File: config.mk
export PLATFORM = ihp-sg13g2
export DESIGN_NAME = sonic_eth_10g_tx_frame_arbiter
export DESIGN_NICKNAME = d
export VERILOG_FILES = /design/src/rtl/sonic_eth_10g_pkg.sv /design/src/rtl/sonic_eth_10g_st_pipe_stage.sv /design/src/rtl/sonic_eth_10g_tx_frame_arbiter.sv
export SDC_FILE = /design/constraint.sdc
export NUM_CORES = 1
export LEC_CHECK = 0
export BUFFER_PORTS_ARGS = -buffer_cell sg13g2_buf_2
export CAP_MARGIN = 10
export CORE_ASPECT_RATIO = 1.25
export CORE_MARGIN = 22
export CORE_UTILIZATION = 50
export DETAILED_ROUTE_END_ITERATION = 7
export GPL_TIMING_DRIVEN = 0
export HOLD_SLACK_MARGIN = 0.03
export PLACE_DENSITY = 0.8
export REMOVE_ABC_BUFFERS = 1
export SLEW_MARGIN = 20
export SYNTH_ARGS = -nofsm -noshare
export SYNTH_HDL_FRONTEND = slang
export SYNTH_HIERARCHICAL = 1
export SYNTH_SLANG_ARGS = --single-unit
File: constraint.sdc
create_clock -name clk -period 3.75 [get_ports clk]
set_input_delay 0.1875 -clock clk [delete_from_list [all_inputs] [get_ports clk]]
set_output_delay 0.1875 -clock clk [all_outputs]
set_load 0.01 [all_outputs]
File: src/rtl/sonic_eth_10g_pkg.sv
// rtl/sonic_eth_10g_pkg.sv - shared types and widths for the 10G MAC TX frame path
package sonic_eth_10g_pkg;

    localparam int DATA_W  = 64;
    localparam int ERROR_W = 3;
    localparam int EMPTY_W = 3;

    typedef enum logic [1:0] {
        IDLE = 2'd0,
        OWN0 = 2'd1,
        OWN1 = 2'd2
    } arb_state_t;

    // Field order mirrors the MAC TX payload: {data, error, sop, eop, empty}.
    typedef struct packed {
        logic [DATA_W-1:0]  data;
        logic [ERROR_W-1:0] error;
        logic               sop;
        logic               eop;
        logic [EMPTY_W-1:0] empty;
    } st_beat_t;

    localparam int BEAT_W = $bits(st_beat_t);

    function automatic logic [1:0] state_to_owner(input arb_state_t s);
        case (s)
            OWN0:    return 2'b01;
            OWN1:    return 2'b10;
            default: return 2'b00;
        endcase
    endfunction

endpackage

File: src/rtl/sonic_eth_10g_st_pipe_stage.sv
// rtl/sonic_eth_10g_st_pipe_stage.sv - one-entry registered Avalon-ST beat stage
module sonic_eth_10g_st_pipe_stage
    import sonic_eth_10g_pkg::*;
(
    input  logic     clk,
    input  logic     reset_n,
    input  logic     i_s_valid,
    output logic     o_s_ready,
    input  st_beat_t i_s_beat,
    output logic     o_m_valid,
    input  logic     i_m_ready,
    output st_beat_t o_m_beat
);

    logic     r_valid;
    st_beat_t r_beat;
    logic     w_load;

    // Ready does not depend on i_s_valid, so upstream may wait on it safely.
    assign o_s_ready = ~r_valid | i_m_ready;
    assign w_load    = i_s_valid & o_s_ready;

    always_ff @(posedge clk or negedge reset_n) begin
        if (!reset_n) begin
            r_valid <= 1'b0;
            r_beat  <= '0;
        end else if (w_load) begin
            r_valid <= 1'b1;
            r_beat  <= i_s_beat;
        end else if (i_m_ready) begin
            r_valid <= 1'b0;
        end
    end

    assign o_m_valid = r_valid;
    assign o_m_beat  = r_beat;

endmodule

File: src/rtl/sonic_eth_10g_tx_frame_arbiter.sv
// rtl/sonic_eth_10g_tx_frame_arbiter.sv - packet-level round-robin arbiter for two MAC TX sources
module sonic_eth_10g_tx_frame_arbiter #(
    parameter int DATA_W  = sonic_eth_10g_pkg::DATA_W,
    parameter int ERROR_W = sonic_eth_10g_pkg::ERROR_W,
    parameter int EMPTY_W = sonic_eth_10g_pkg::EMPTY_W,
    parameter int CNT_W   = 16
) (
    input  logic               clk,
    input  logic               reset_n,
    input  logic               in0_valid,
    output logic               in0_ready,
    input  logic [DATA_W-1:0]  in0_data,
    input  logic [ERROR_W-1:0] in0_error,
    input  logic               in0_startofpacket,
    input  logic               in0_endofpacket,
    input  logic [EMPTY_W-1:0] in0_empty,
    input  logic               in1_valid,
    output logic               in1_ready,
    input  logic [DATA_W-1:0]  in1_data,
    input  logic [ERROR_W-1:0] in1_error,
    input  logic               in1_startofpacket,
    input  logic               in1_endofpacket,
    input  logic [EMPTY_W-1:0] in1_empty,
    output logic               out_valid,
    input  logic               out_ready,
    output logic [DATA_W-1:0]  out_data,
    output logic [ERROR_W-1:0] out_error,
    output logic               out_startofpacket,
    output logic               out_endofpacket,
    output logic [EMPTY_W-1:0] out_empty,
    output logic [CNT_W-1:0]   pkt_cnt0,
    output logic [CNT_W-1:0]   pkt_cnt1,
    output logic [CNT_W-1:0]   drop_cnt,
    output logic [1:0]         owner
);

    import sonic_eth_10g_pkg::*;

    arb_state_t       r_state;
    arb_state_t       w_state_nxt;
    logic             r_last_grant;
    logic             w_last_grant_nxt;
    logic [CNT_W-1:0] r_pkt_cnt0;
    logic [CNT_W-1:0] r_pkt_cnt1;
    logic [CNT_W-1:0] r_drop_cnt;

    st_beat_t         w_beat0;
    st_beat_t         w_beat1;
    st_beat_t         w_s_beat;
    st_beat_t         w_out_beat;
    logic             w_s_valid;
    logic             w_s_ready;
    logic             w_req0;
    logic             w_req1;
    logic             w_drop0;
    logic             w_drop1;
    logic [1:0]       w_drop_inc;
    logic             w_pkt_inc0;
    logic             w_pkt_inc1;
    logic [CNT_W:0]   w_drop_sum;

    always_comb begin
        w_beat0       = '0;
        w_beat0.data  = in0_data;
        w_beat0.error = in0_error;
        w_beat0.sop   = in0_startofpacket;
        w_beat0.eop   = in0_endofpacket;
        w_beat0.empty = in0_empty;
        w_beat1       = '0;
        w_beat1.data  = in1_data;
        w_beat1.error = in1_error;
        w_beat1.sop   = in1_startofpacket;
        w_beat1.eop   = in1_endofpacket;
        w_beat1.empty = in1_empty;
    end

    assign w_req0  = in0_valid &  in0_startofpacket;
    assign w_req1  = in1_valid &  in1_startofpacket;
    assign w_drop0 = in0_valid & ~in0_startofpacket;
    assign w_drop1 = in1_valid & ~in1_startofpacket;

    always_ff @(posedge clk or negedge reset_n) begin
        if (!reset_n) begin
            r_state      <= IDLE;
            r_last_grant <= 1'b1;
        end else begin
            r_state      <= w_state_nxt;
            r_last_grant <= w_last_grant_nxt;
        end
    end

    always_comb begin
        w_state_nxt      = r_state;
        w_last_grant_nxt = r_last_grant;
        in0_ready        = 1'b0;
        in1_ready        = 1'b0;
        w_s_valid        = 1'b0;
        w_s_beat         = w_beat0;
        w_drop_inc       = 2'd0;
        w_pkt_inc0       = 1'b0;
        w_pkt_inc1       = 1'b0;
        case (r_state)
            IDLE: begin
                // Stray beats are swallowed here; SOP beats wait for the grant cycle.
                in0_ready  = w_drop0;
                in1_ready  = w_drop1;
                w_drop_inc = {1'b0, w_drop0} + {1'b0, w_drop1};
                if (w_req0 && w_req1) begin
                    if (r_last_grant) begin
                        w_state_nxt      = OWN0;
                        w_last_grant_nxt = 1'b0;
                    end else begin
                        w_state_nxt      = OWN1;
                        w_last_grant_nxt = 1'b1;
                    end
                end else if (w_req0) begin
                    w_state_nxt = OWN0;
                end else if (w_req1) begin
                    w_state_nxt = OWN1;
                end
            end
            OWN0: begin
                in0_ready = w_s_ready;
                w_s_valid = in0_valid;
                w_s_beat  = w_beat0;
                if (in0_valid && w_s_ready && in0_endofpacket) begin
                    w_pkt_inc0  = 1'b1;
                    w_state_nxt = IDLE;
                end
            end
            OWN1: begin
                in1_ready = w_s_ready;
                w_s_valid = in1_valid;
                w_s_beat  = w_beat1;
                if (in1_valid && w_s_ready && in1_endofpacket) begin
                    w_pkt_inc1  = 1'b1;
                    w_state_nxt = IDLE;
                end
            end
            default: w_state_nxt = IDLE;
        endcase
    end

    assign w_drop_sum = {1'b0, r_drop_cnt} + {{(CNT_W-1){1'b0}}, w_drop_inc};

    always_ff @(posedge clk or negedge reset_n) begin
        if (!reset_n) begin
            r_pkt_cnt0 <= '0;
            r_pkt_cnt1 <= '0;
            r_drop_cnt <= '0;
        end else begin
            if (w_pkt_inc0) r_pkt_cnt0 <= r_pkt_cnt0 + 1'b1;
            if (w_pkt_inc1) r_pkt_cnt1 <= r_pkt_cnt1 + 1'b1;
            r_drop_cnt <= w_drop_sum[CNT_W] ? {CNT_W{1'b1}} : w_drop_sum[CNT_W-1:0];
        end
    end

    sonic_eth_10g_st_pipe_stage u_out_stage (
        .clk       (clk),
        .reset_n   (reset_n),
        .i_s_valid (w_s_valid),
        .o_s_ready (w_s_ready),
        .i_s_beat  (w_s_beat),
        .o_m_valid (out_valid),
        .i_m_ready (out_ready),
        .o_m_beat  (w_out_beat)
    );

    assign out_data          = w_out_beat.data;
    assign out_error         = w_out_beat.error;
    assign out_startofpacket = w_out_beat.sop;
    assign out_endofpacket   = w_out_beat.eop;
    assign out_empty         = w_out_beat.empty;
    assign pkt_cnt0          = r_pkt_cnt0;
    assign pkt_cnt1          = r_pkt_cnt1;
    assign drop_cnt          = r_drop_cnt;
    assign owner             = state_to_owner(r_state);

endmodule

== After elaboration in Yosys (flattened, before gate mapping) ==
Cells that the tools add are included.
W data, S select, Z words.
Storage, ports and cells
  flip-flop bits (word level): 124
  input bits: 149
  output and inout port bits: 125
  word-level logic and storage cells: 59
Cells by class
  add/subtract/negate cells: 4
  eq/ne operators: 5
  muxes and demuxes: 21
  bitwise logic cells: 9
  reduce and logical (&&, ||, !) cells: 9
Operators by type and width (count)
  $mux W72: 1
  $add A16 B1 Y16 const B: 2
  $add A16 B2 Y17: 1
  $mux W16: 1
  $mux W2: 7
  $mux W1: 7
  $pmux W1 S2: 3
  $pmux W2 S3: 1
  $and A1 B1 Y1: 5
  $logic_and A1 B1 Y1: 5
  $ne A2 B2 Y1 const B: 2
  $ne A4 B4 Y1 const B: 1
  $pmux W2 S2: 1
  $not A1 Y1: 3
  $reduce_and A3 Y1: 1
  $add A1 B1 Y2: 1
  $eq A2 B1 Y1 const B: 1
  $eq A2 B2 Y1 const B: 1
  $logic_not A2 Y1: 1
  $reduce_and A2 Y1: 1
  $reduce_bool A2 Y1: 1
  $or A1 B1 Y1: 1

== Longest topological paths before layout ==
Gate-level depths: netlist of run 1.
  word-level depth: 6
  depth in mapped cells: 8
  gate-level depth less buffers: 6

== Modules after synthesis ==
The synthesis of run 1 kept the hierarchy.
Modules (own cells, without submodules)
  sonic_eth_10g_tx_frame_arbiter: times used 1, cells an instance 308, area each 5706.3 um^2, seq. area each 2498.4 um^2
  sonic_eth_10g_st_pipe_stage: times used 1, cells an instance 156, area each 5283.5 um^2, seq. area each 3576.2 um^2

== Worst setup path before layout of run 1 ==
No wires, ideal clock.
  kind: input port to flip-flop
  start point: in out_ready
  end point: reg r_pkt_cnt1[15], in the netlist pkt_cnt1[15]
  library setup time: 123 ps
  data arrival time: 1152 ps
  data required time: 3627 ps
  slack: 2475 ps
  cell stages on the path: 6
  buffers on the path: 0
  cell sequence: nand2b_2 and3_2 nand3_1 nor4_2 nand3_1 xnor2_1
Between the ends
  word-level cells in the longest chain between the ends: 5
RTL lines
  start: declaration: RTL line sonic_eth_10g_tx_frame_arbiter.sv:25  | input logic out_ready,
  $or A1 B1 Y1: RTL line sonic_eth_10g_st_pipe_stage.sv:20  | assign o_s_ready = ~r_valid | i_m_ready;
  $logic_and A1 B1 Y1 (2 in series): RTL line sonic_eth_10g_tx_frame_arbiter.sv:135  | if (in1_valid && w_s_ready && in1_endofpacket) begin
  $mux W1: RTL line sonic_eth_10g_tx_frame_arbiter.sv:135
  $mux W1: RTL line sonic_eth_10g_tx_frame_arbiter.sv:102  | case (r_state)
  end signal: assignment: RTL line sonic_eth_10g_tx_frame_arbiter.sv:153  | if (w_pkt_inc1) r_pkt_cnt1 <= r_pkt_cnt1 + 1'b1;
  end: declaration: RTL line sonic_eth_10g_tx_frame_arbiter.sv:44  | logic [CNT_W-1:0] r_pkt_cnt1;
No other way between the ends.
A chain may end at the register's enable or synchronous reset.

== Final worst setup path of run 1 ==
  start point: reg r_state[0]
  end point: reg u_out_stage.r_beat, in the netlist u_out_stage/o_m_beat[51]
Between the ends
  word-level cells in the longest chain between the ends: 3
  elaborated cells between the ends (all ways): 5
  classes of those cells: eq/ne (2); mux (2); bitwise (1)
RTL lines
  start: declaration: RTL line sonic_eth_10g_tx_frame_arbiter.sv:39  | arb_state_t r_state;
  start signal: assignment: RTL line sonic_eth_10g_tx_frame_arbiter.sv:87  | r_state <= w_state_nxt;
  $eq A2 B2 Y1 / $eq A2 B1 Y1 (equally long branches): RTL line sonic_eth_10g_tx_frame_arbiter.sv:102
  $pmux W1 S2 *: RTL line sonic_eth_10g_tx_frame_arbiter.sv:102
  named net w_s_valid: RTL line sonic_eth_10g_tx_frame_arbiter.sv:51  | logic w_s_valid;
  $and A1 B1 Y1 *: RTL line sonic_eth_10g_st_pipe_stage.sv:21  | assign w_load = i_s_valid & o_s_ready;
  end signal: assignment: RTL line sonic_eth_10g_st_pipe_stage.sv:29  | r_beat <= i_s_beat;
  end: declaration: RTL line sonic_eth_10g_st_pipe_stage.sv:16  | st_beat_t r_beat;
The timed path passes the listed nets; every way through them passes the cells marked *.

==> results of run 1 <==
-- worst paths after layout --
kind,from,to,slack [ps],cells past startpoint
worst max-delay path,r_state[0],u_out_stage/o_m_beat[51],1130,12
worst min-delay path,in0_valid,r_state[0],80,3
worst max register to register,r_state[0],u_out_stage/o_m_beat[51],1130,12
worst min register to register,pkt_cnt1[6],pkt_cnt1[6],290,1
max in group asynchronous,reset_n,u_out_stage/o_m_beat[8],2830,5
min in group asynchronous,reset_n,u_out_stage/o_m_beat[9],310,3
-- sequential cells by signal (all words and copies together) (netlist names) --
name                   count
u_out_stage/o_m_beat      72
drop_cnt                  16
pkt_cnt0                  16
pkt_cnt1                  16
r_state                    2
r_last_grant               1
u_out_stage/o_m_valid      1
-- per-layer routing --
| layer | track usage, % | up-vias | part of all wire, % |
|---|---|---|---|
| Metal5 | 0 | - | 0.11 |
| Metal4 | 0 | 2 | 2.2 |
| Metal3 | 14.93 | 109 | 44 |
| Metal2 | 25.29 | 2197 | 54 |
| Metal1 | - | 2459 | - |
-- critical path, delay by kind of cell (launching register included) --
family	cells	cell delay, ps
muxes	1	210
buffers and inverters	8	1730
DFF	1	220
AOI/OAI and AO/OA	1	100
and+or+nand+nor	2	250
-- stage by stage --
step	total power, W	hold WS (ps)	TNS [ps]	worst slack, ps	utilization, %
floorplan	0.003678	267.8	0	309.1	-
global placement	0.004350	269.4	-20370	-365.3	60.47
global route	0.006212	77.61	0	915.0	69.32
finish	0.005983	77.63	0	1125	69.32
detailed placement	0.004246	275.9	0	1071	62.16
CTS	0.006020	39.09	0	1059	69.32
-- final cells by class --
| cell class | count | area, sq um |
|---|---|---|
| flip-flops and latches | 124 | 6075 |
| inverters | 11 | 61.69 |
| repair buffers | 324 | 2856 |
| multi-input cells | 310 | 4409 |
| fillers | 931 | 6606 |
| clock buffers | 49 | 1504 |
| clock inverters | 4 | 21.77 |
-- cell usage in the layout, fill, tap and decap left out --
| cell type | instances |
|---|---|
| and4_1 | 3 |
| and3_2 | 1 |
| nor3_1 | 4 |
| inv_2 | 1 |
| nor3_2 | 1 |
| xor2_1 | 9 |
| nand2b_1 | 7 |
| o21ai_1 | 7 |
| buf_16 | 16 |
| buf_2 | 273 |
| and3_1 | 2 |
| or2_1 | 2 |
| dlygate4sd3_1 | 1 |
| nand2_1 | 33 |
| buf_8 | 33 |
| nand3_1 | 18 |
| buf_1 | 50 |
| nand2b_2 | 1 |
| xnor2_1 | 33 |
| nor4_1 | 7 |
| mux2_2 | 2 |
| a21oi_1 | 4 |
| nand3b_1 | 1 |
| a21oi_2 | 1 |
| and2_1 | 6 |
| inv_1 | 14 |
| dfrbpq_1 | 124 |
| nand4_1 | 8 |
| nor4_2 | 2 |
| nor2_1 | 8 |
| a22oi_1 | 1 |
| nor2b_1 | 3 |
| nand2_2 | 1 |
| mux2_1 | 145 |
-- cell families (layout without fill, tap and decap cells) --
group	count (synthesis)	count (layout)
AND/OR/NAND/NOR	108	108
multiplexers	147	147
AO/OA/AOI/OAI	13	13
flip-flops	124	124
buffers and inverters	30	388
XOR/XNOR	42	42
-- timing repair --
action,4_1_cts,5_1_grt
hold endpoints to repair,1,0
hold buffers,1,0
setup buffers,0,0
-- power groups by stage --
stage | clock, W | combinational (W) | sequential, W
after floorplan | 0 | 0.000964 | 0.00271
after global placement | 0 | 0.00170 | 0.00265
after detailed placement | 0 | 0.00159 | 0.00266
after CTS | 0.00178 | 0.00159 | 0.00265
after global routing | 0.00184 | 0.00168 | 0.00269
final | 0.00176 | 0.00157 | 0.00265
==> reports/summary.txt, run 1 <==
Max-Cap Viols -> 0
status -> finished, violations left
Setup Crit Path Kind -> reg2reg
Mean Syn Cell Area -> 23.68 sq um
Gate Count Post-Synth -> 464
top cells by area, synth -> dfrbpq_1 (55%), mux2_1 (24%), xnor2_1 (4.4%)
cell repeated most along the worst path -> buf_1
Syn. warnings -> 4
Setup crit end kind -> flip-flop
Metal3 WL -> 11970 microns
post-synthesis mux area share -> 24.30%
Metal4 Wirelength -> 612 microns
Comb pwr share -> 26.2%
CTS sink cnt -> 124
Post-Layout Cell Count -> 822
Synth top cells by count -> mux2_1 (145), dfrbpq_1 (124), nand2_1 (33), xnor2_1 (33), nand3_1 (18)
RSZ-0062 raised after global routing -> no
area share of the largest cell type after synthesis -> 55.28%
full die area -> 37040 sq um
H-tree levels -> 5
clock network fraction of design power -> 29.5%
Power Dens Cells -> 400.8 nW/um^2
simple-gate area share of the yosys netlist -> 9.130%
xor and xnor area share after synthesis -> 5.547%
I/O pins -> 274
DR pass1 iterations -> 4
Top FF cell, synth -> dfrbpq_1
GP Congestion -> 0.6192
total CTS buffers -> 49
first-pass GRT wire length -> 40430 microns
pins over their fanout limit -> 1
Die Ht -> 209.8 microns
compound-gate portion of the synthesized area -> 1.139%
area delta synth->final -> 35.83%
largest net degree at the start of global routing -> 17
Psw -> 0.001378 W
sequential share of the synthesized area -> 55.28%
Worst EP arrival -> 2860 ps
synthesized flop and latch total -> 124
TritonCTS clock tree -> built
clk root buf -> buf_8
Cell Rows -> 43
Final nets -> 969
number of buffers added on ports -> 273
crit share post-route -> 70.00%
crit path max-delay cell type -> buf_1
DRC Markers -> 0
Final Skew -> 6.860 ps
Tap Count -> 0
Worst-Skew Late Latency -> 360 ps
grt ovf -> 0
CP cell instances -> nand2b_1 -> buf_1 -> buf_1 -> inv_2 -> a22oi_1 -> inv_1 -> nand2_2 -> buf_1 -> buf_1 -> buf_1 -> buf_1 -> mux2_1
max incr delay on CP -> 290 ps
Slew HR -> 86.23%
Die Width -> 176.6 microns
vias in the first global route -> 5102
Placeable Area -> 21530 sq um
Ant. Diodes -> 0
antenna violations before repair -> 0
Peak Freq -> 0.3810 GHz
Worst-path clk slew -> 20 ps
Total Routed Length -> 27310 microns
maximum fanout along the worst path -> 8
GR Util All Layers -> 9.772%
critical path startpoint category -> flip-flop
leakage power -> 551.8 nW
dpl cells -> 768
Via Count -> 4767
Internal Power -> 0.004605 W
crit path time final -> 2625 ps
design area -> 14930 sq um
worst hold-check path type -> in2reg
drt via density -> 5.799
Resized cells post-CTS -> 0
final hold viol count -> 0
placed instance area -> 13380 sq um
Netlist cell types -> 32
Peak VDD IR -> 0.008070 V
Max Root-Sink Buffers -> 3
worst path required time -> 3990 ps
Post-DRT Antenna Nets -> 0
DRT Metal2 WL -> 14700 microns
mapped cell area -> 10990 sq um
# setup viols final -> 0
initial DRC count -> 275
Synth area leader -> dfrbpq_1
Final HPWL DP -> 21720 microns
largest family of logic cells by synthesized area -> multiplexers
sequential share of power -> 44.3%
count leader, synth -> mux2_1
failing checks -> fanout limit
Final Max Tran Viols -> 0
fraction of layout cells with a size suffix above 1 -> 40.39%
Least-Margin Pin Slew -> 345.2 ps
Routed WL per cell -> 33.22 microns
Net Sw Frac -> 23.03%
Initial Utilization -> 51.04%
Power figures use the tool's default switching activity.
==> inputs of run 2 (changes only) <==
clock period = 2.7 ns   (was 3.75 ns; I/O delays follow)
==> run 2 against run 1 <==
Net effect: the run still ends with fanout limit unresolved; utilization is 0.17 points higher; fmax rose by 7.8%; critical endpoint unchanged; wire length grew 0.38%; count of clock-buffer cells in the layout did not move; combinational power increased by 39%; clock power rose by 39%; final cell count rose by 0.24%; cell area up 0.24%.
==> reports/summary.txt, run 2 (same netlist as run 1, synthesis figures left out) <==
Max-Cap Viols -> 0
GR Util All Layers -> 9.817%
vias in the first global route -> 5133
# setup viols final -> 0
GP Congestion -> 0.6192
Peak VDD IR -> 0.01124 V
Worst-path clk slew -> 20 ps
Comb pwr share -> 26.3%
total CTS buffers -> 49
crit path time final -> 2435 ps
crit share post-route -> 90.18%
initial DRC count -> 253
Setup crit end kind -> flip-flop
leakage power -> 551.1 nW
worst path required time -> 2940 ps
fraction of layout cells with a size suffix above 1 -> 40.53%
Final HPWL DP -> 21720 microns
placed instance area -> 13380 sq um
Max Root-Sink Buffers -> 3
worst hold-check path type -> in2reg
Peak Freq -> 0.4107 GHz
status -> finished, violations left
max incr delay on CP -> 270 ps
# fillers -> 925
setup_tns -> 0 ps
Die Ht -> 209.8 microns
Metal3 WL -> 11990 microns
area delta synth->final -> 36.16%
DRC Markers -> 0
Final Skew -> 6.851 ps
Worst EP arrival -> 2670 ps
Die Width -> 176.6 microns
CTS sink cnt -> 124
clk root buf -> buf_8
crit path max-delay cell type -> buf_1
Cell Rows -> 43
number of buffers added on ports -> 273
DRT Metal2 WL -> 15020 microns
Tap Count -> 0
failing checks -> fanout limit
Internal Power -> 0.006401 W
max FFs per register -> 72
Slew HR -> 86.55%
Initial Utilization -> 51.04%
Routed WL per cell -> 33.27 microns
Via Count -> 4793
Total Routed Length -> 27410 microns
Final Max Tran Viols -> 0
Post-DRT Antenna Nets -> 0
most frequent cells in the layout -> buf_2 (275), mux2_1 (145), dfrbpq_1 (124), buf_1 (48)
drt via density -> 5.817
TritonCTS clock tree -> built
pins over their fanout limit -> 1
Ant. Diodes -> 0
DR pass1 iterations -> 4
clock network fraction of design power -> 29.5%
full die area -> 37040 sq um
first-pass GRT wire length -> 40630 microns
final hold viol count -> 0
Setup Crit Path Kind -> reg2reg
Final nets -> 971
Placeable Area -> 21530 sq um
Power Dens Cells -> 555.5 nW/um^2
Metal4 Wirelength -> 387 microns
I/O pins -> 274
antenna violations before repair -> 0
H-tree levels -> 5
design area -> 14960 sq um
commonest non-fill, non-tap cell in the layout -> buf_2
Net Sw Frac -> 22.98%
Least-Margin Pin Slew -> 337.2 ps
sequential share of power -> 44.3%
grt ovf -> 0
maximum fanout along the worst path -> 8
RSZ-0062 raised after global routing -> no
Psw -> 0.001910 W
largest net degree at the start of global routing -> 17
Worst-Skew Late Latency -> 360 ps
critical path startpoint category -> flip-flop
CP cell instances -> nand2b_1 -> buf_1 -> buf_2 -> inv_2 -> a22oi_1 -> inv_1 -> nand2_2 -> buf_1 -> buf_2 -> buf_1 -> buf_1 -> mux2_1
cell repeated most along the worst path -> buf_1
==> run 2: through the flow <==
step	setup WS [ps]	instances	total power, W	hold slack (ps)	utilization, %
finish	265.1	824	0.008312	60.65	69.49
global route	55.23	824	0.008634	39.81	69.49
CTS	9.116	824	0.008365	31.20	69.47
detailed placement	20.89	768	0.005898	275.9	62.16
global placement	-1415	718	0.006041	269.4	60.47
floorplan	-740.9	445	0.005108	232.0	-
==> run 2: critical path, delay by kind of cell (launching register included) <==
kind            cells  cell delay [ps]
compound gates      1               90
mux                 1              210
buf+inv             8             1570
flops               1              220
simple gates        2              240
==> run 2: final cells by class <==
cell class	count	area, sq um	area share [%]
sequential	124	6075	40.60
multi-input combinational	310	4409	29.47
timing repair buffer	326	2892	19.33
clock buffer	49	1504	10.05
inverter	11	61.69	0.4123
clock inverter	4	21.77	0.1455
==> run 2: repair_timing <==
action / 4_1_cts / 5_1_grt
hold buffers: 3 / 0
hold endpoints to repair: 2 / 0
setup buffers: 0 / 0
setup endpoints to repair: 0 / 8
resized for setup: 0 / 2
==> run 2: layer usage <==
metal   part of all wire, %  GRT usage [%]  vias up
Metal1                    -              -     2462
Metal2                   55          25.40     2248
Metal3                   44          15.00       79
Metal4                  1.4              0        4
Metal5                0.073              0        -
==> run 2: worst paths after layout <==
path	startpoint	to	slack, ps	depth (start not counted)
worst min register to register	pkt_cnt1[6]	pkt_cnt1[6]	290	1
worst max-delay path	r_state[0]	u_out_stage/o_m_beat[51]	270	12
min in group asynchronous	reset_n	u_out_stage/o_m_beat[9]	280	3
worst min-delay path	in0_empty[1]	u_out_stage/o_m_beat[1]	60	3
worst max register to register	r_state[0]	u_out_stage/o_m_beat[51]	270	12
max in group asynchronous	reset_n	u_out_stage/o_m_beat[8]	1800	5
==> run 2: power groups by stage <==
stage                     logic (W)  clock network, W  registers (W)
after floorplan             0.00134                 0        0.00377
after global placement      0.00236                 0        0.00368
after detailed placement    0.00221                 0        0.00369
after CTS                   0.00221           0.00247        0.00369
after global routing        0.00234           0.00255        0.00374
final                       0.00218           0.00245        0.00368
==> inputs of run 3 (changes only) <==
CTS_CLUSTER_DIAMETER = 120   (was default)
SETUP_SLACK_MARGIN = 0.3   (was default)
==> run 3 against run 2 <==
Net effect: the flow still finishes with violations (fanout limit); largest cell class unchanged; worst setup slack improved by 250 ps; first-iteration DRC count decreased by 8.7%; worst hold slack got worse by 0.54 ps; final cell count unchanged; critical path type unchanged; die area unchanged; critical endpoint is now u_out_stage/o_m_beat[60].
==> reports/summary.txt, run 3 (same netlist as run 1, synthesis figures left out) <==
status -> finished, violations left
failing checks -> fanout limit
full die area -> 37040 sq um
Worst-path clk slew -> 20 ps
I/O pins -> 274
critical path startpoint category -> flip-flop
first-pass GRT wire length -> 40640 microns
Total Routed Length -> 27420 microns
leakage power -> 550.7 nW
Final HPWL DP -> 21720 microns
Final nets -> 971
Max Root-Sink Buffers -> 3
Hold Crit Start -> in0_empty[1]
maximum fanout along the worst path -> 8
CTS sink cnt -> 124
DRC Markers -> 0
fraction of layout cells with a size suffix above 1 -> 41.26%
Tap Count -> 0
Final Skew -> 6.897 ps
GR Util All Layers -> 9.820%
setup_tns -> 0 ps
Post-DRT Antenna Nets -> 0
pins over their fanout limit -> 1
Post-Layout Cell Count -> 824
post-layout power -> 0.008323 W
worst reg2reg path endpoint -> u_out_stage/o_m_beat[60]
Die Ht -> 209.8 microns
largest net degree at the start of global routing -> 17
R2R setup slack -> 510 ps
TritonCTS clock tree -> built
final hold viol count -> 0
Peak Freq -> 0.4574 GHz
max FFs per register -> 72
RSZ-0062 raised after global routing -> no
total CTS buffers -> 49
Metal3 WL -> 12040 microns
Via Count -> 4777
GP Congestion -> 0.6192
worst path required time -> 2940 ps
Power Dens Cells -> 555.9 nW/um^2
# setup viols final -> 0
Setup Crit Path Kind -> reg2reg
Worst EP arrival -> 2420 ps
grt ovf -> 0
DRT Metal2 WL -> 14950 microns
Worst Reg-to-Reg Cells -> 12
clk root buf -> buf_8
Ant. Diodes -> 0
number of buffers added on ports -> 273
Metal4 Wirelength -> 425 microns
DR pass1 iterations -> 4
Final Util -> 69.54%
Routed WL per cell -> 33.28 microns
Placeable Area -> 21530 sq um
Cell Rows -> 43
crit share post-route -> 80.97%
Worst Hold Depth -> 3
WHS -> 60.11 ps
Slew HR -> 86.67%
Setup crit end kind -> flip-flop
vias in the first global route -> 5137
Worst Hold End -> u_out_stage/o_m_beat[1]
antenna violations before repair -> 0
dpl cells -> 768
most frequent cells in the layout -> buf_2 (281), mux2_1 (145), dfrbpq_1 (124), buf_1 (42)
Max-Cap Viols -> 0
Initial Utilization -> 51.04%
crit path time final -> 2186 ps
Final Max Tran Viols -> 0
Worst-Skew Late Latency -> 360 ps
drt via density -> 5.797
initial DRC count -> 231
worst flop-to-flop path startpoint -> r_state[0]
worst hold-check path type -> in2reg
Peak VDD IR -> 0.01123 V
H-tree levels -> 5
area delta synth->final -> 36.26%
Least-Margin Pin Slew -> 334.2 ps
Die Width -> 176.6 microns
commonest non-fill, non-tap cell in the layout -> buf_2
## run 3: changes by cell type in the layout (fill, tap and decap cells not counted)
cell,previous run,this run
buf_1,48,42
buf_2,275,281
## run 3: worst max path at each step
stage          slack [ps]  depth (start not counted)        from                        to
3_5_place_dp           20                         12  r_state[0]  u_out_stage/o_m_beat[36]
5_1_grt               340                         12  r_state[0]  u_out_stage/o_m_beat[43]
2_1_floorplan        -740                          6  r_state[0]  u_out_stage/o_m_beat[69]
3_3_place_gp        -1420                          6  r_state[0]  u_out_stage/o_m_beat[69]
4_1_cts               310                         12  r_state[0]  u_out_stage/o_m_beat[44]
6_report              510                         12  r_state[0]  u_out_stage/o_m_beat[60]
## run 3: timing repair
action                                  in CTS  in global routing
setup buffers                                0                  0
endpoints found under the hold margin        2                  0
endpoints found under the setup margin      32                 24
resized for setup                            4                  4
pin swaps                                    0                  0
hold buffers                                 3                  0
## run 3: layer usage
layer	GRT usage [%]	up-vias	share of wire, %
Metal2	25.40	2238	55
Metal5	0	-	0
Metal1	-	2459	-
Metal4	0	0	1.5
Metal3	15.01	80	44
## run 3: cell type report
class / count / area, sq um
multi-input combinational: 310 / 4409
timing repair buffer: 326 / 2903
sequential: 124 / 6075
clock buffer: 49 / 1504
inverter: 11 / 61.69
fill: 924 / 6559
clock inverter: 4 / 21.77
## run 3: where the power goes
| group | switching, W | internal, W | total (W) |
|---|---|---|---|
| logic | 0.000955 | 0.00124 | 0.00219 |
| registers | 0.000265 | 0.00341 | 0.00368 |
| clock network | 0.000695 | 0.00176 | 0.00245 |
| total | 0.00192 | 0.00641 | 0.00832 |
## run 3: through the flow
stage | setup slack (ps) | cell area [sq um]
2_1_floorplan | -740.9 | 10550
3_3_place_gp | -1415 | 13020
3_5_place_dp | 20.89 | 13380
4_1_cts | 311.0 | 14970
5_1_grt | 339.2 | 14970
6_report | 513.9 | 14970
## run 3: critical path, stage by stage (launching register included)
cell	delay [ps]
dfrbpq_1	220
nand2b_1	180
buf_1	210
buf_2	210
inv_2	70
a22oi_1	90
inv_1	60
nand2_2	70
buf_1	200
buf_2	200
buf_1	170
buf_2	180
mux2_1	200
